### config.mk
export PLATFORM = asap7
export DESIGN_NAME = writeback_arbiter
export DESIGN_NICKNAME = d
export VERILOG_FILES = /design/src/rtl/writeback_arbiter_pkg.sv /design/src/rtl/wb_hold_slot.sv /design/src/rtl/writeback_arbiter.sv
export SDC_FILE = /design/constraint.sdc
export NUM_CORES = 1
export LEC_CHECK = 0
export BUFFER_PORTS_ARGS = -buffer_cell BUFx2_ASAP7_75t_R
export CORE_MARGIN = 0.75
export CORE_UTILIZATION = 45
export CORNER = WC
export DETAILED_ROUTE_END_ITERATION = 6
export PLACE_DENSITY = 0.72
export SLEW_MARGIN = 10
export SYNTH_ARGS = -nofsm -noshare
export SYNTH_HDL_FRONTEND = slang
export SYNTH_SLANG_ARGS = --single-unit
### constraint.sdc
# times in ps, capacitances in fF
create_clock -name clk_cpu -period 750 [get_ports clk_cpu]
set_input_delay 150 -clock clk_cpu [delete_from_list [all_inputs] [get_ports clk_cpu]]
set_output_delay 150 -clock clk_cpu [all_outputs]
set_load 2 [all_outputs]
### src/rtl/writeback_arbiter_pkg.sv
// Shared widths and result-source encoding for the register file writeback path.
package writeback_arbiter_pkg;
   localparam int B_WORD = 32;
   localparam int N_REGS = 32;
   localparam int RD_W   = $clog2(N_REGS);

   typedef logic [B_WORD-1:0] word_t;
   typedef logic [RD_W-1:0]   rd_t;

   typedef enum logic [1:0] {
      SRC_NONE = 2'd0,
      SRC_ALU  = 2'd1,
      SRC_LD   = 2'd2,
      SRC_MD   = 2'd3
   } src_t;
endpackage

### src/rtl/wb_hold_slot.sv
// One-entry holding register for a long-latency result source, with its
// ready flag and a saturating count of cycles spent waiting for a grant.
module wb_hold_slot
   import writeback_arbiter_pkg::*;
#(
   parameter int STARVE_LIMIT = 4
) (
   input  logic              clk_cpu,
   input  logic              reset,
   input  logic              in_valid,
   input  logic [RD_W-1:0]   in_rd,
   input  logic [B_WORD-1:0] in_data,
   input  logic              grant,
   output logic              ready,
   output logic              full,
   output logic [RD_W-1:0]   rd,
   output logic [B_WORD-1:0] data,
   output logic              starving,
   output logic              starve_next
);
   localparam int CNT_W = $clog2(STARVE_LIMIT + 1);
   localparam logic [CNT_W-1:0] LIMIT = CNT_W'(STARVE_LIMIT);

   logic [CNT_W-1:0] wait_cnt;
   logic [CNT_W-1:0] wait_nxt;

   // Ready depends only on state; reset forces it low while asserted.
   assign ready    = !full && !reset;
   assign starving = (wait_cnt == LIMIT);

   always_comb begin
      wait_nxt = '0;
      if (full && !grant)
         wait_nxt = starving ? LIMIT : wait_cnt + 1'b1;
   end

   assign starve_next = (wait_nxt == LIMIT);

   always_ff @(posedge clk_cpu or posedge reset) begin
      if (reset) begin
         full     <= 1'b0;
         rd       <= '0;
         data     <= '0;
         wait_cnt <= '0;
      end else begin
         wait_cnt <= wait_nxt;
         if (in_valid && ready) begin
            full <= 1'b1;
            rd   <= in_rd;
            data <= in_data;
         end else if (grant) begin
            full <= 1'b0;
         end
      end
   end
endmodule

### src/rtl/writeback_arbiter.sv
// Merges ALU, load and mul/div results onto the single register file write
// port and tracks outstanding long-latency destinations for decode.
module writeback_arbiter
   import writeback_arbiter_pkg::*;
#(
   parameter int STARVE_LIMIT = 4
) (
   input  logic              clk_cpu,
   input  logic              reset,
   input  logic              alu_valid,
   input  logic [RD_W-1:0]   alu_rd,
   input  logic [B_WORD-1:0] alu_data,
   output logic              alu_stall,
   input  logic              ld_valid,
   output logic              ld_ready,
   input  logic [RD_W-1:0]   ld_rd,
   input  logic [B_WORD-1:0] ld_data,
   input  logic              md_valid,
   output logic              md_ready,
   input  logic [RD_W-1:0]   md_rd,
   input  logic [B_WORD-1:0] md_data,
   input  logic              issue_en,
   input  logic [RD_W-1:0]   issue_rd,
   output logic              wr_en,
   output logic [RD_W-1:0]   wr_adrs,
   output logic [B_WORD-1:0] wr_data,
   output logic [N_REGS-1:0] pending
);
   src_t              sel;
   logic              ld_full, md_full, ld_starving, md_starving;
   logic              ld_starve_nxt, md_starve_nxt;
   logic [RD_W-1:0]   ld_hold_rd, md_hold_rd, win_rd;
   logic [B_WORD-1:0] ld_hold_data, md_hold_data, win_data;
   logic              wr_long;
   logic [N_REGS-1:0] pend_nxt;

   wb_hold_slot #(.STARVE_LIMIT(STARVE_LIMIT)) u_ld_slot (
      .clk_cpu(clk_cpu), .reset(reset),
      .in_valid(ld_valid), .in_rd(ld_rd), .in_data(ld_data),
      .grant(sel == SRC_LD), .ready(ld_ready), .full(ld_full),
      .rd(ld_hold_rd), .data(ld_hold_data),
      .starving(ld_starving), .starve_next(ld_starve_nxt)
   );

   wb_hold_slot #(.STARVE_LIMIT(STARVE_LIMIT)) u_md_slot (
      .clk_cpu(clk_cpu), .reset(reset),
      .in_valid(md_valid), .in_rd(md_rd), .in_data(md_data),
      .grant(sel == SRC_MD), .ready(md_ready), .full(md_full),
      .rd(md_hold_rd), .data(md_hold_data),
      .starving(md_starving), .starve_next(md_starve_nxt)
   );

   // A starving mul/div jumps ahead of the load slot; load starvation is
   // relieved only through alu_stall.
   always_comb begin
      sel = SRC_NONE;
      if (alu_valid && !alu_stall)  sel = SRC_ALU;
      else if (md_full && md_starving) sel = SRC_MD;
      else if (ld_full)             sel = SRC_LD;
      else if (md_full)             sel = SRC_MD;
   end

   always_comb begin
      win_rd   = '0;
      win_data = '0;
      case (sel)
         SRC_ALU: begin win_rd = alu_rd;     win_data = alu_data;     end
         SRC_LD:  begin win_rd = ld_hold_rd; win_data = ld_hold_data; end
         SRC_MD:  begin win_rd = md_hold_rd; win_data = md_hold_data; end
         default: ;
      endcase
   end

   always_ff @(posedge clk_cpu or posedge reset) begin
      if (reset) begin
         wr_en     <= 1'b0;
         wr_adrs   <= '0;
         wr_data   <= '0;
         wr_long   <= 1'b0;
         alu_stall <= 1'b0;
      end else begin
         alu_stall <= ld_starve_nxt || md_starve_nxt;
         wr_en     <= (sel != SRC_NONE) && (win_rd != '0);
         wr_long   <= (sel == SRC_LD) || (sel == SRC_MD);
         if (sel != SRC_NONE) begin
            wr_adrs <= win_rd;
            wr_data <= win_data;
         end
      end
   end

   // Clear lands on the edge the register file captures the write; a
   // same-cycle issue to that register wins.
   always_comb begin
      pend_nxt = pending;
      if (wr_en && wr_long) pend_nxt[wr_adrs] = 1'b0;
      if (issue_en)         pend_nxt[issue_rd] = 1'b1;
      pend_nxt[0] = 1'b0;
   end

   always_ff @(posedge clk_cpu or posedge reset) begin
      if (reset) pending <= '0;
      else       pending <= pend_nxt;
   end
endmodule

### asap7_excerpts/config.mk
# Some lines of asap7/config.mk
# A value set with ?= is a default, which the design's own settings replace.
export DONT_USE_CELLS          = *x1p*_ASAP7* *xp*_ASAP7*
export DONT_USE_CELLS          += SDF* ICG*
export MIN_ROUTING_LAYER       ?= M2
export MIN_CLK_ROUTING_LAYER   ?= M4
export MAX_ROUTING_LAYER       ?= M7
### asap7_excerpts/tech.lef
# Some lines of asap7/lef/asap7_tech_1x_201209.lef
LAYER M2
  TYPE ROUTING ;
  DIRECTION HORIZONTAL ;
  WIDTH 0.018 ;
  PITCH 0.045 0.036 ;
END M2
LAYER M3
  TYPE ROUTING ;
  DIRECTION VERTICAL ;
  PITCH 0.036 ;
  WIDTH 0.018 ;
END M3
LAYER M4
  TYPE ROUTING ;
  DIRECTION HORIZONTAL ;
  PITCH 0.048 ;
  WIDTH 0.024 ;
END M4
LAYER M5
  TYPE ROUTING ;
  DIRECTION VERTICAL ;
  PITCH 0.048 ;
  WIDTH 0.024 ;
END M5
LAYER M6
  TYPE ROUTING ;
  DIRECTION HORIZONTAL ;
  PITCH 0.064 ;
  WIDTH 0.032 ;
END M6
LAYER M7
  TYPE ROUTING ;
  DIRECTION VERTICAL ;
  PITCH 0.064 ;
  WIDTH 0.032 ;
  TYPE ROUTING ;
  DIRECTION VERTICAL ;
END M7
# Some lines of asap7/lef/asap7sc7p5t_28_R_1x_220121a.lef
SITE asap7sc7p5t
  CLASS CORE ;
  SIZE 0.054 BY 0.270 ;
END asap7sc7p5t
### asap7_excerpts/setRC.tcl
# Some lines of asap7/setRC.tcl
# kohm/um and fF/um, for estimates until the routed wires are extracted.
set_layer_rc -layer M2 -resistance 4.62311E-02 -capacitance 1.84542E-01
set_layer_rc -layer M3 -resistance 3.63251E-02 -capacitance 1.53955E-01
set_layer_rc -layer M4 -resistance 2.03083E-02 -capacitance 1.89434E-01
set_layer_rc -layer M5 -resistance 1.93005E-02 -capacitance 1.71593E-01
set_layer_rc -layer M6 -resistance 1.18619E-02 -capacitance 1.76146E-01
set_layer_rc -layer M7 -resistance 1.25311E-02 -capacitance 1.47030E-01
set_wire_rc -signal -resistance 3.23151E-02 -capacitance 1.73323E-01
set_wire_rc -clock -resistance 5.13971E-02 -capacitance 1.44549E-01
### asap7_excerpts/cells.lib
/* An excerpt, not the whole library; the values are those that the flow read. It holds, for a
   selection of cell families, the type with the most instances after synthesis of run 1. It also
   covers part of the worst setup path after layout of run 1. Some of that path's arcs have their
   delay table, in full. Units and nominal conditions, the same in each file, are given once. Other
   cells, attributes and tables are omitted. */
/* asap7/lib/NLDM/asap7sc7p5t_AO_RVT_SS_nldm_211120.lib.gz */
library (asap7sc7p5t_AO_RVT_SS_nldm_211120) {
  delay_model : table_lookup;
  capacitive_load_unit (1,ff);
  leakage_power_unit : "1pW";
  time_unit : "1ps";
  voltage_unit : "1V";
  nom_temperature : 100;
  nom_voltage : 0.63;
  operating_conditions (PVT_0P63V_100C) {
    process : 1;
    temperature : 100;
    voltage : 0.63;
  }
  cell (AO21x1_ASAP7_75t_R) {
    area : 0.08748;
    leakage_power () {
      value : 1595.57;
    }
    pin (Y) {
      direction : output;
      function : "(A1 * A2) + (B)";
    }
    pin (A1) {
      direction : input;
      capacitance : 0.514506;
    }
    pin (A2) {
      direction : input;
      capacitance : 0.528252;
    }
    pin (B) {
      direction : input;
      capacitance : 0.529141;
    }
  }
}
/* asap7/lib/NLDM/asap7sc7p5t_INVBUF_RVT_SS_nldm_220122.lib.gz */
library (asap7sc7p5t_INVBUF_RVT_SS_nldm_211120) {
  lu_table_template (delay_template_7x7_x1) {
    variable_1 : input_net_transition;
    variable_2 : total_output_net_capacitance;
  }
  cell (INVx1_ASAP7_75t_R) {
    area : 0.04374;
    leakage_power () {
      value : 707.158;
    }
    pin (Y) {
      direction : output;
      function : "!A";
      timing () {
        related_pin : "A";
        timing_sense : negative_unate;
        timing_type : combinational;
        cell_rise (delay_template_7x7_x1) {
          index_1 ("5, 10, 20, 40, 80, 160, 320");
          index_2 ("0.72, 1.44, 2.88, 5.76, 11.52, 23.04, 46.08");
          values ( \
            "9.93603, 14.6233, 23.8787, 42.3144, 79.1168, 152.711, 299.817", \
            "11.7055, 16.4251, 25.6911, 44.1006, 80.8881, 154.471, 301.598", \
            "15.21, 20.0288, 29.3156, 47.7034, 84.4857, 158.116, 305.027", \
            "20.1677, 26.8262, 36.9058, 55.3468, 92.0173, 165.379, 312.396", \
            "26.7299, 36.0015, 49.924, 70.5385, 107.323, 180.453, 327.172", \
            "35.0102, 47.861, 67.3146, 96.2208, 137.845, 211.234, 357.597", \
            "45.5214, 63.2034, 89.6068, 130.32, 188.379, 272.288, 419.513" \
          );
        }
      }
    }
    pin (A) {
      direction : input;
      capacitance : 0.578766;
    }
  }
}
/* asap7/lib/NLDM/asap7sc7p5t_OA_RVT_SS_nldm_211120.lib.gz */
library (asap7sc7p5t_OA_RVT_SS_nldm_211120) {
  cell (OA21x2_ASAP7_75t_R) {
    area : 0.10206;
    leakage_power () {
      value : 2495.68;
    }
    pin (Y) {
      direction : output;
      function : "(A1 * B) + (A2 * B)";
    }
    pin (A1) {
      direction : input;
      capacitance : 0.513005;
    }
    pin (A2) {
      direction : input;
      capacitance : 0.542924;
    }
    pin (B) {
      direction : input;
      capacitance : 0.531608;
    }
  }
}
/* asap7/lib/NLDM/asap7sc7p5t_SEQ_RVT_SS_nldm_220123.lib */
library (asap7sc7p5t_SEQ_RVT_SS_nldm_220123) {
  lu_table_template (delay_template_7x7) {
    variable_1 : input_net_transition;
    variable_2 : total_output_net_capacitance;
  }
  cell (DFFASRHQNx1_ASAP7_75t_R) {
    area : 0.37908;
    leakage_power () {
      value : 4004.39;
    }
    pin (QN) {
      direction : output;
      function : "IQN";
      timing () {
        related_pin : "CLK";
        timing_sense : non_unate;
        timing_type : rising_edge;
        cell_fall (delay_template_7x7) {
          index_1 ("5, 10, 20, 40, 80, 160, 320");
          index_2 ("0.72, 1.44, 2.88, 5.76, 11.52, 23.04, 46.08");
          values ( \
            "80.3453, 89.6984, 103.894, 124.444, 157.11, 215.258, 327.35", \
            "82.1774, 91.5516, 105.75, 126.286, 158.988, 217.08, 329.112", \
            "85.879, 95.2297, 109.433, 129.978, 162.66, 220.817, 332.963", \
            "92.7843, 102.134, 116.347, 136.878, 169.595, 227.733, 339.94", \
            "103.8, 113.186, 127.4, 147.952, 180.674, 238.76, 350.848", \
            "119.48, 128.851, 143.06, 163.615, 196.357, 254.443, 366.515", \
            "141.763, 151.05, 165.217, 185.76, 218.484, 276.574, 388.898" \
          );
        }
      }
    }
    pin (CLK) {
      direction : input;
      capacitance : 0.433982;
    }
    pin (D) {
      direction : input;
      capacitance : 0.527811;
    }
    pin (RESETN) {
      direction : input;
      capacitance : 0.704025;
    }
    pin (SETN) {
      direction : input;
      capacitance : 1.02641;
    }
    ff (IQN,IQNN) {
      clear : "!SETN";
      clocked_on : "CLK";
      next_state : "!D";
      preset : "!RESETN";
    }
  }
}
/* asap7/lib/NLDM/asap7sc7p5t_SIMPLE_RVT_SS_nldm_211120.lib.gz */
library (asap7sc7p5t_SIMPLE_RVT_SS_nldm_211120) {
  cell (NAND2x1_ASAP7_75t_R) {
    area : 0.08748;
    leakage_power () {
      value : 1019.9;
    }
    pin (Y) {
      direction : output;
      function : "(!A) + (!B)";
    }
    pin (A) {
      direction : input;
      capacitance : 0.924899;
    }
    pin (B) {
      direction : input;
      capacitance : 0.924444;
    }
  }
}
* After elaboration in Yosys (flattened, before gate mapping) *
Index checks and enable logic that the tools add are counted.

storage, ports and cells
  flip-flop bits (word level) = 153
  bits in latches = 0
  RAM bits = 0
  memory bits (read-only) = 0
  input bits = 122
  memories kept = 0

operators by class
  add/subtract/negate cells = 2
  multipliers = 0
  divide/modulo/power cells = 0
  magnitude comparators = 4
  eq/ne operators = 7
  shift-type cells = 0
  multiplexer cells = 20
  bitwise logic cells = 3
  reduce and logical (&&, ||, !) cells = 24

operators by type and width
  operator                                                                             number
  32-bit case mux with 3 select lines                                                  1
  32-bit 2-to-1 mux                                                                    2
  32-bit AND                                                                           1
  32-bit NOT                                                                           1
  32-bit bitwise OR                                                                    1
  5-bit case mux with 3 select lines                                                   1
  3-bit equality test, second input constant                                           4
  1-bit logical AND                                                                    12
  5-bit by 6-bit less-than comparator with 1-bit output, second input constant         2
  3-bit 2-to-1 mux                                                                     4
  1-bit demux with 5-bit select                                                        2
  5-bit by 1-bit greater-or-equal comparator with 1-bit output, second input constant  2
  2-bit 2-to-1 mux                                                                     4
  3-bit by 1-bit adder with 3-bit output, second input constant                        2
  1-bit zero test                                                                      6
  1-bit 2-to-1 mux                                                                     6
  2-bit nonzero test                                                                   3
  5-bit nonzero test                                                                   1
  2-bit equality test, second input constant                                           2
  2-bit by 1-bit equality test with 1-bit output, second input constant                1
  1-bit logical OR                                                                     2

* Longest topological paths before layout *
Gate-level depths: netlist of run 1.

  depth in word-level cells = 10
  gate-level depth with buffers = 6
  gate-level depth less buffers = 5

* By module *
A second synthesis of run 1 with hierarchy kept.

second synthesis, totals
  cells, all modules = 822
  area total of the unflattened synthesis = 114.205 um2

modules (own cells, without submodules)
  module             times used  cells each  area an instance (um2)  sequential area each (um2)
  wb_hold_slot       2           225         30.399                  15.542
  writeback_arbiter  1           372         53.407                  26.915

* Least setup slack after synthesis of run 1 *
No wires, ideal clock.

  path kind = in2reg
  from = input port reset
  to = register u_md_slot.data[28]
  setup time = 34.2 ps
  arrival = 780.6 ps
  data required time = 715.8 ps
  path slack = -64.8 ps
  stages = 6
  cells stage by stage = INVx2 AND2x4 NAND2x2 BUFx2 NAND2x1 OA21x2

on the way
  cells in the longest elaborated chain, start to end = 3

ends and longest elaborated chain
  what                  line                     source
  start, declared       writeback_arbiter.sv:9   input logic reset,
  1-bit zero test       wb_hold_slot.sv:28       assign ready = !full && !reset;
  1-bit logical AND     wb_hold_slot.sv:28
  named net md_ready    writeback_arbiter.sv:19  output logic md_ready,
  1-bit logical AND     wb_hold_slot.sv:47       if (in_valid && ready) begin
  end signal, assigned  wb_hold_slot.sv:50       data <= in_data;
  end, declared         wb_hold_slot.sv:17       output logic [B_WORD-1:0] data,

The timed path passes the listed nets, and every way through them passes these cells.
A chain may end at the register's enable or synchronous reset.

* Worst setup path after layout of run 1 *
  from = register u_ld_slot.full
  to = register wr_data[8]

on the way
  cells in the longest elaborated chain, start to end = 5
  elaborated cells on any way between the ends = 8
  those cells by class = eq/ne (3); mux (4); reduce/logical (1)

ends and longest elaborated chain
  what                                                                                          line                     source
  start, declared                                                                               wb_hold_slot.sv:15       output logic full,
  start signal, assigned                                                                        wb_hold_slot.sv:41       full <= 1'b0;
  start signal, assigned                                                                        wb_hold_slot.sv:48       full <= 1'b1;
  start signal, assigned                                                                        wb_hold_slot.sv:52       full <= 1'b0;
  2-bit 2-to-1 mux (*)                                                                          writeback_arbiter.sv:59  else if (ld_full) sel = SRC_LD;
  2-bit 2-to-1 mux (*)                                                                          writeback_arbiter.sv:58  else if (md_full && md_starving) sel = SRC_MD;
  2-bit 2-to-1 mux (*)                                                                          writeback_arbiter.sv:57  if (alu_valid && !alu_stall) sel = SRC_ALU;
  2-bit equality test / 2-bit by 1-bit equality test with 1-bit output (equally long branches)  writeback_arbiter.sv:66  case (sel)
  32-bit case mux with 3 select lines                                                           writeback_arbiter.sv:66
  end signal, assigned                                                                          writeback_arbiter.sv:87  wr_data <= win_data;
  end, declared                                                                                 writeback_arbiter.sv:26  output logic [B_WORD-1:0] wr_data,

Every way passes the cells marked *; elsewhere a longest branch is shown, timed or not.

* Use of the excerpt's cells after synthesis of run 1 *
instances and area
  cell type         number  total area (um2)
  DFFASRHQNx1       153     57.999
  OA21x2            91      9.287
  INVx1             91      3.980
  NAND2x1           86      7.523
  AO21x1            50      4.374
  other types (29)  234     25.019
  total             705     108.184

* Cell delays on the worst setup path of the routed design of run 1 *
With extracted wires. A load is pins plus wire; the timer also models wire resistance, so a delay can differ from the table's value at that load.

start of the path
  path kind = reg2reg
  launch clock arrival = 122.1 ps

arcs
  cell type    pins     edge in and out  wire delay to the input (ps)  slew at the input (ps)  load (fF)  cell delay (ps)
  DFFASRHQNx1  CLK->QN  rise->fall       0.0                           22.3                    4.18       119.2
  INVx1        A->Y     fall->rise       0.3                           75.2                    3.36       51.6
  OAI21x1      B->Y     rise->fall       0.1                           65.4                    4.09       45.7
  NAND3x2      C->Y     fall->rise       0.3                           56.9                    24.99      114.2
  BUFx5        A->Y     rise->rise       6.5                           209.8                   18.75      101.0
  NOR2x1       B->Y     rise->fall       1.3                           68.6                    0.73       25.9
  OA33x2       B2->Y    fall->fall       0.1                           24.9                    0.60       57.4

end of the path
  arrival = 645.8 ps
  data required time = 859.4 ps
  path slack = 213.5 ps

==> flow_summary.toml, run 1 <==
[cells_and_area]
syn_to_final_growth_pct = 24.4
final_common_cell = "BUFx2"
drive_above_1_share_pct = 36.6
nNetsFinal = 1158
fill_cells = 1311
n_antenna_cell = 0
mostFrequentLayoutCells = "BUFx2 (199), DFFASRHQNx1 (153), TIEHIx1 (153)"
finalInstanceArea_um2 = 135

[timing]
setup_viol = 0
max_slew_margin_pct = 21.2
period_needed_ps = 536
slew_viol_final = 0
setup_tns_ps = 0
hold_viol = 0
worst_clock_skew_ps = 7.89
fmax_ghz = 1.86
worst_slew_pin_slew_ps = 252
finalCritPeriodShare_pct = 71.5
rsz0062_at_grt = "false"
fin_ws_ps = 214

[power]
p_per_area_nw_per_um2 = 7370
max-vdd-ir-drop_v = 0.00267
finalPower_mw = 0.991
p_leak_nw = 1170

[critical_path]
worstPathCellList = "INVx1 -> OAI21x1 -> NAND3x2 -> BUFx5 -> NOR2x1 -> OA33x2"
worst-path-buf-inv = 2
cp_slowest_cell = "DFFASRHQNx1"
critical_path_class = "register to register"
cp.required_ps = 859
cpPeakStageDelay_ps = 119
cp.arrival_ps = 646
worstSetupStartpointType = "register"
cp_top_family = "buffers and inverters"
crit_fanout = 25
cp-end-kind = "register"

[floorplan]
fp.dieW_um = 17.0
rows = 57
ios = 195
die_y_um = 17.0
start_util_pct = 45.4
coreArea_um2 = 239
dieArea_um2 = 289

[detailed_routing]
drc = 0
routed_wirelength_mm = 2.42
postRouteAntennaNets = 0
via_per_inst = 6.74
first_pass_iters = 3
wl_per_cell_um = 2.08
drtIter0Drc = 208
wl_m4_um = 297
wl_m2_um = 874
routed.top_layer = "M5"
dr_wl_m3_mm = 1.16
num_vias = 7834

[placement]
hpwlAfterDp_mm = 1.79
gp_congestion = 0.551
dpl_cell_area_um2 = 130
portBuffers = 193
pre_cts_slack_ps = 190

[run]
maxCapViolCount = 0

[clock_tree]
htreeDepth = 4
clk_latency_ps = 123
clkSlewWorstSetupHoldPaths_ps = 22
cts_sinks = 153
cts_resized = 0
cts_tree = "done"
root_buffer = "BUFx4"
cts_buffers = 17
cts_hold_buf = 0
clock_path_buffers = 2
cts_post_setup_buffers_inserted = 0

[global_route]
grt_first_pass_wirelength_mm = 3.75
gr-total-overflow = 0
grt_start_max_net_pins = 75
grt_pass1_vias = 7338
grt_usage_pct = 10.4

[worst_hold_path]
worstHoldPathType = "primary input to asynchronous set/reset pin"

[synth]
yosys_warnings = 1
ys_ff_latch = 153
ys_seq_area_share_pct = 53.6
syn_avg_cell_area_um2 = 0.153
synth_area_um2 = 108
yosysUniqueCellTypes = 34
syn_inst = 705

[outcome]
run_status = "completed"
[registers in the layout (all words and copies together), names as in the netlist]
register and cells:
pending 31, u_md_slot.data 32, u_ld_slot.full 1, u_ld_slot.wait_cnt 3, alu_stall 1, wr_en 1, wr_data 32, u_ld_slot.data 32
wr_long 1, u_md_slot.full 1, u_ld_slot.rd 5, wr_adrs 5, u_md_slot.wait_cnt 3, u_md_slot.rd 5
[routing by layer]
layer / vias to the layer above / track usage (%)
M6: 0 / 0
M3: 560 / 20.3
M5: 0 / 2.99
M1: 2862 / -
M4: 106 / 3.70
M2: 4306 / 24.4
M7: - / 0
[kinds of logic after synthesis]
| family | Yosys count | share of synthesized area (%) |
|---|---|---|
| buffers and inverters | 136 | 6.97 |
| flip-flops | 153 | 53.6 |
| AO/OA/AOI/OAI | 240 | 24.2 |
| XOR/XNOR | 4 | 0.593 |
| other | 2 | 0.0809 |
| AND/OR/NAND/NOR | 170 | 14.6 |
[cells in the mapped netlist]
library cell  instances  area share, %
TIEHIx1               1          0.040
NAND2x1              86            7.0
AND4x1                3           0.28
OA33x2               14            1.9
BUFx3                 6           0.49
AO32x1                1           0.11
OAI21x1              25            2.7
BUFx2                32            2.2
OAI22x1               3           0.40
AOI211x1              2           0.32
NAND3x1               1           0.15
NAND2x2               4           0.54
XNOR2x2               2           0.30
INVx1                91            3.7
AOI21x1              29            3.1
OR3x1                 5           0.40
XOR2x2                2           0.30
AND2x2                3           0.24
OR2x6                 1           0.16
NOR2x1               32            2.6
OR2x2                 1          0.081
AO21x1               50            4.0
DFFASRHQNx1         153             54
OA222x2               6           0.97
AND2x4                3           0.40
OA21x2               91            8.6
BUFx4f                2           0.22
NAND3x2               1           0.27
TIELOx1               1          0.040
OA211x2              19            2.0
AND3x1               29            2.3
NOR2x2                1           0.13
INVx2                 3           0.16
BUFx6f                2           0.27
[through the flow]
stage                     instances  hold slack [ps]  util, %
after floorplan                 857             80.4        -
after global placement         1131             83.8     54.4
after detailed placement       1131             83.6     54.4
after CTS                      1162             55.8     56.4
after global routing           1162             46.6     56.4
final                          1162             52.0     56.4
[worst paths after layout]
kind                                       to               start  slack [ps]  depth (start not counted)
max                                wr_data[8]      u_ld_slot.full         214                          6
max reg2reg                        wr_data[8]      u_ld_slot.full         214                          6
min in group clk_cpu       u_ld_slot.data[30]         ld_data[30]          58                          2
max in group asynchronous     u_md_slot.rd[0]               reset         456                          3
min                         u_md_slot.data[4]               reset          52                          2
min reg2reg                       wr_data[17]  u_md_slot.data[17]          79                          1
[power by group]
part	internal, mW	switching, mW
Combinational	0.213	0.201
Clock	0.0893	0.0733
Sequential	0.339	0.0747
[layout make-up]
class / instances / area [um2] / area share, %
Tap cell: 114 / 3.32 / 2.47
Sequential cell: 153 / 58.0 / 43.1
Tie cell: 154 / 6.74 / 5.01
Clock inverter: 9 / 0.816 / 0.607
Inverter: 94 / 4.21 / 3.13
Multi-Input combinational cell: 414 / 42.6 / 31.6
Timing Repair Buffer: 202 / 14.9 / 11.1
Clock buffer: 22 / 3.97 / 2.95
Note: power is estimated with default switching activity, not from simulation.
==> inputs of run 2 (changes only) <==
- PLACE_DENSITY: 0.72 -> 0.7
- clock period: 750 -> 530 ps (I/O delays scaled with it)
==> run 2 against run 1 <==
Against the previous run:
- clock-buffer cell count is 1 higher
- clock power up 45%
- clock skew grew 0.51 ps
- cell area is 0.76% higher
- routed wire length down 0.50%
==> flow_summary.toml, run 2 (synthesis gave the netlist of run 1 again) <==
[clock_tree]
clkSlewWorstSetupHoldPaths_ps = 25
htreeDepth = 4
root_buffer = "BUFx4"
cts_post_setup_buffers_inserted = 0
clk_latency_ps = 124
cts_sinks = 153
cts_resized = 0
cts_tree = "done"
cts_hold_buf = 1
cts_buffers = 17
clock_path_buffers = 2

[timing]
max_slew_margin_pct = 24.4
slew_viol_final = 0
fmax_ghz = 2.16
rsz0062_at_grt = "false"
worst_slew_pin_slew_ps = 242
finalCritPeriodShare_pct = 87.5
worst_clock_skew_ps = 8.39
hold_viol = 0
setup_tns_ps = 0
setup_viol = 0
period_needed_ps = 464

[placement]
portBuffers = 193
gp_congestion = 0.557
hpwlAfterDp_mm = 1.82

[cells_and_area]
syn_to_final_growth_pct = 25.3
final_util_pct = 56.8
top_regs = "u_ld_slot.data: 32 flops, u_md_slot.data: 32 flops, wr_data: 32 flops"
nNetsFinal = 1165
fill_cells = 1348
mostFrequentLayoutCells = "BUFx2 (202), DFFASRHQNx1 (153), TIEHIx1 (153)"
n_antenna_cell = 0
drive_above_1_share_pct = 37.1
final_common_cell = "BUFx2"

[power]
p_int_mw = 0.916
p_per_area_nw_per_um2 = 10400
max-vdd-ir-drop_v = 0.00342
p_leak_nw = 1190
switching_share_pct = 35.0
p_comb_share_pct = 41.8
clock_power_share_pct = 16.7
switchingPower_mw = 0.494
power_frac_seq_pct = 41.5

[global_route]
grt_usage_pct = 10.4
grt_start_max_net_pins = 85
grt_pass1_vias = 7240
grt_first_pass_wirelength_mm = 3.72
gr-total-overflow = 0

[worst_hold_path]
min_to = "u_ld_slot.data[22]"
worstHoldPathType = "primary input to register"
hold_depth = 2
hold_start = "ld_data[22]"

[outcome]
run_status = "completed"

[floorplan]
dieArea_um2 = 289
rows = 57
coreArea_um2 = 239
start_util_pct = 45.4
fp.dieW_um = 17.0
die_y_um = 17.0
ios = 195

[detailed_routing]
drtIter0Drc = 199
drc = 0
routed_wirelength_mm = 2.41
via_per_inst = 6.61
wl_per_cell_um = 2.06
first_pass_iters = 4
postRouteAntennaNets = 0
num_vias = 7733

[critical_path]
critical_path_class = "register to register"
regToRegStartpoint = "u_ld_slot.full"
crit_fanout = 19
cp.arrival_ps = 574
cp-end-kind = "register"
cp.required_ps = 640
r2r_end = "wr_data[21]"
reg2regPathDepth = 6
worstSetupStartpointType = "register"
rrSetupSlack_ps = 66

[run]
maxCapViolCount = 0
run 2: routing by layer:
metal	wire, um	part of all wire (%)	global-route usage (%)	vias to the layer above
M1	-	-	-	2877
M2	854	35	24.3	4221
M3	1190	49	20.5	516
M4	276	11	3.24	119
M5	89	3.7	3.08	0
M6	0	0	0	0
M7	0	0	0	-
run 2: per-stage QoR:
step | hold slack, ps | power (mW) | setup slack [ps] | instances | cell area, um2
2_1_floorplan | 80.4 | 1.05 | 20.4 | 857 | 115
3_3_place_gp | 83.7 | 1.17 | 82.6 | 1137 | 131
3_5_place_dp | 84.6 | 1.18 | 79.5 | 1137 | 131
4_1_cts | 10.5 | 1.42 | 64.4 | 1170 | 136
5_1_grt | 5.47 | 1.46 | 50.1 | 1170 | 136
6_report | 13.5 | 1.41 | 66.2 | 1170 | 136
run 2: area by class of cell:
class | instances | area, um2 | area share (%)
Timing Repair Buffer | 209 | 15.8 | 11.6
Clock buffer | 23 | 4.17 | 3.08
Sequential cell | 153 | 58.0 | 42.8
Clock inverter | 9 | 0.773 | 0.570
Inverter | 94 | 4.21 | 3.11
Tap cell | 114 | 3.32 | 2.45
Multi-Input combinational cell | 414 | 42.6 | 31.4
Tie cell | 154 | 6.74 | 4.97
run 2: power by group through the flow:
stage                     clock network, mW  logic, mW  registers, mW
after global routing                  0.247      0.621          0.595
after detailed placement                  0      0.590          0.591
after global placement                    0      0.584          0.590
after floorplan                           0      0.480          0.570
final                                 0.236      0.590          0.586
after CTS                             0.238      0.592          0.586
run 2: worst max path at each step:
| stage | startpoint | endpoint | slack (ps) | cells past startpoint |
|---|---|---|---|---|
| after floorplan | reset | u_md_slot.data[28] | 20 | 6 |
| after global placement | u_ld_slot.full | wr_data[18] | 83 | 6 |
| after detailed placement | u_ld_slot.full | wr_data[14] | 80 | 6 |
| after CTS | wr_adrs[4] | wr_adrs[4] | 64 | 2 |
| after global routing | wr_adrs[4] | wr_adrs[4] | 50 | 2 |
| final | u_ld_slot.full | wr_data[21] | 66 | 6 |
run 2: worst max-delay path, cell delays in order (launching register included):
cell         delay, ps
DFFASRHQNx1        117
INVx1               47
OAI21x1             43
NAND3x2             89
BUFx6f              65
NOR2x1              21
OA33x2              57
==> inputs of run 3 (changes only) <==
- CORE_MARGIN: 0.75 -> 1.2
- clock period: 530 -> 510 ps (I/O delays scaled with it)
==> run 3 against run 2 <==
Against the previous run:
- core utilization grew 2.3 points
- register-to-register slack gained 4 ps
- via count grew 1.7%
- critical path depth shrank 4
- non-clock buffer count grew 12
- sequential share of layout area shrank 0.80 points
- highest routed layer unchanged
==> flow_summary.toml, run 3 (synthesis gave the netlist of run 1 again) <==
[cells_and_area]
syn_to_final_growth_pct = 27.7
mostFrequentLayoutCells = "BUFx2 (207), DFFASRHQNx1 (153), TIEHIx1 (153)"
fill_cells = 1251
n_antenna_cell = 0
final_common_cell = "BUFx2"
top_regs = "u_ld_slot.data: 32 flops, u_md_slot.data: 32 flops, wr_data: 32 flops"
regArea_um2 = 58.0
drive_above_1_share_pct = 37.8
multi_input_area_um2 = 42.6
nNetsFinal = 1177

[timing]
fmax_ghz = 2.16
setup_tns_ps = 0
finalCritPeriodShare_pct = 90.7
worst_slew_pin_slew_ps = 193
rsz0062_at_grt = "false"
max_slew_margin_pct = 39.6
setup_viol = 0
slew_viol_final = 0
period_needed_ps = 462
hold_viol = 0
worst_clock_skew_ps = 8.65

[power]
p_leak_nw = 1220
max-vdd-ir-drop_v = 0.00407
p_per_area_nw_per_um2 = 10700
finalPower_mw = 1.48

[placement]
gp_congestion = 0.556
portBuffers = 193
hpwlAfterDp_mm = 1.89

[clock_tree]
cts_sinks = 153
htreeDepth = 4
cts_post_setup_buffers_inserted = 0
root_buffer = "BUFx4"
clkSlewWorstSetupHoldPaths_ps = 27
clock_path_buffers = 2
cts_resized = 0
clk_latency_ps = 126
cts_hold_buf = 1
cts_buffers = 17
cts_tree = "done"

[global_route]
grt_usage_pct = 9.42
grt_start_max_net_pins = 80
grt_first_pass_wirelength_mm = 3.85
grt_pass1_vias = 7195
gr-total-overflow = 0

[critical_path]
cp_top_family = "flip-flops"
crit_fanout = 8
regToRegStartpoint = "alu_stall"
worstPathCellList = "INVx1 -> BUFx2"
crit_path_start = "wr_adrs[4]"
rrSetupSlack_ps = 70
cp.required_ps = 408
worst-path-buf-inv = 2
cp.arrival_ps = 360
critical_path_class = "register to primary output"
cp-end-kind = "primary output"
cpPeakStageDelay_ps = 132
cp_slowest_cell = "DFFASRHQNx1"
worstSetupStartpointType = "register"

[floorplan]
fp.dieW_um = 17.9
die_y_um = 17.9
coreArea_um2 = 234
start_util_pct = 46.3
ios = 195
dieArea_um2 = 321
rows = 56

[detailed_routing]
drc = 0
drtIter0Drc = 151
routed_wirelength_mm = 2.50
num_vias = 7862
first_pass_iters = 4
wl_per_cell_um = 2.12
via_per_inst = 6.66
postRouteAntennaNets = 0

[worst_hold_path]
hold_start = "ld_data[27]"
worstHoldPathType = "primary input to register"

[outcome]
run_status = "completed"

[run]
maxCapViolCount = 0
-- run 3: changes by cell type in the layout (fill, tap and decap cells not counted), sizes merged --
cell     change
BUF          +7
CKINVDC      +5
-- run 3: final cells by class --
type / instances / share of cell area (%)
Tie cell: 154 / 4.88
Tap cell: 112 / 2.36
Clock inverter: 14 / 1.89
Multi-Input combinational cell: 414 / 30.8
Sequential cell: 153 / 42.0
Clock buffer: 18 / 2.56
Timing Repair Buffer: 221 / 12.5
Inverter: 94 / 3.05
-- run 3: metrics by stage --
stage,instances,utilization (%),hold slack [ps],cell area (um2),setup slack [ps]
5_1_grt,1180,59.2,0.0830,138,28.6
2_1_floorplan,857,-,80.4,115,4.45
6_report,1180,59.2,8.30,138,47.5
4_1_cts,1171,58.7,4.52,137,43.6
3_3_place_gp,1138,56.0,83.5,131,79.9
3_5_place_dp,1138,56.0,84.1,131,78.3
-- run 3: where the power goes --
group | internal, mW | leakage, nW | switching [mW] | total [mW]
clock network | 0.129 | 101 | 0.126 | 0.255
logic | 0.320 | 729 | 0.298 | 0.618
registers | 0.498 | 389 | 0.109 | 0.607
-- run 3: worst reg2reg max path, stage by stage (launching register included) --
cell and delay [ps]:
DFFASRHQNx1 131, AND2x4 65, OR2x6 70, OA211x2 93
OAI21x1 14, OA21x2 35
-- run 3: path summary, 6_finish.rpt --
| check | depth (start not counted) | endpoint |
|---|---|---|
| worst min-delay path | 2 | u_ld_slot.data[27] |
| worst max-delay path | 2 | wr_adrs[4] |
| worst max register to register | 5 | wr_data[22] |
| max in group asynchronous | 7 | u_md_slot.data[5] |
| worst min register to register | 1 | wr_data[0] |
| min in group asynchronous | 3 | u_ld_slot.wait_cnt[1] |
-- run 3: metal layers --
metal  wire, um  up-vias  global-route usage, %
M4          282      106                   3.73
M1            -     2901                      -
M6            0        0                      0
M5          112        0                   3.24
M3         1180      523                   18.0
M7            0        -                      0
M2          921     4332                   21.6
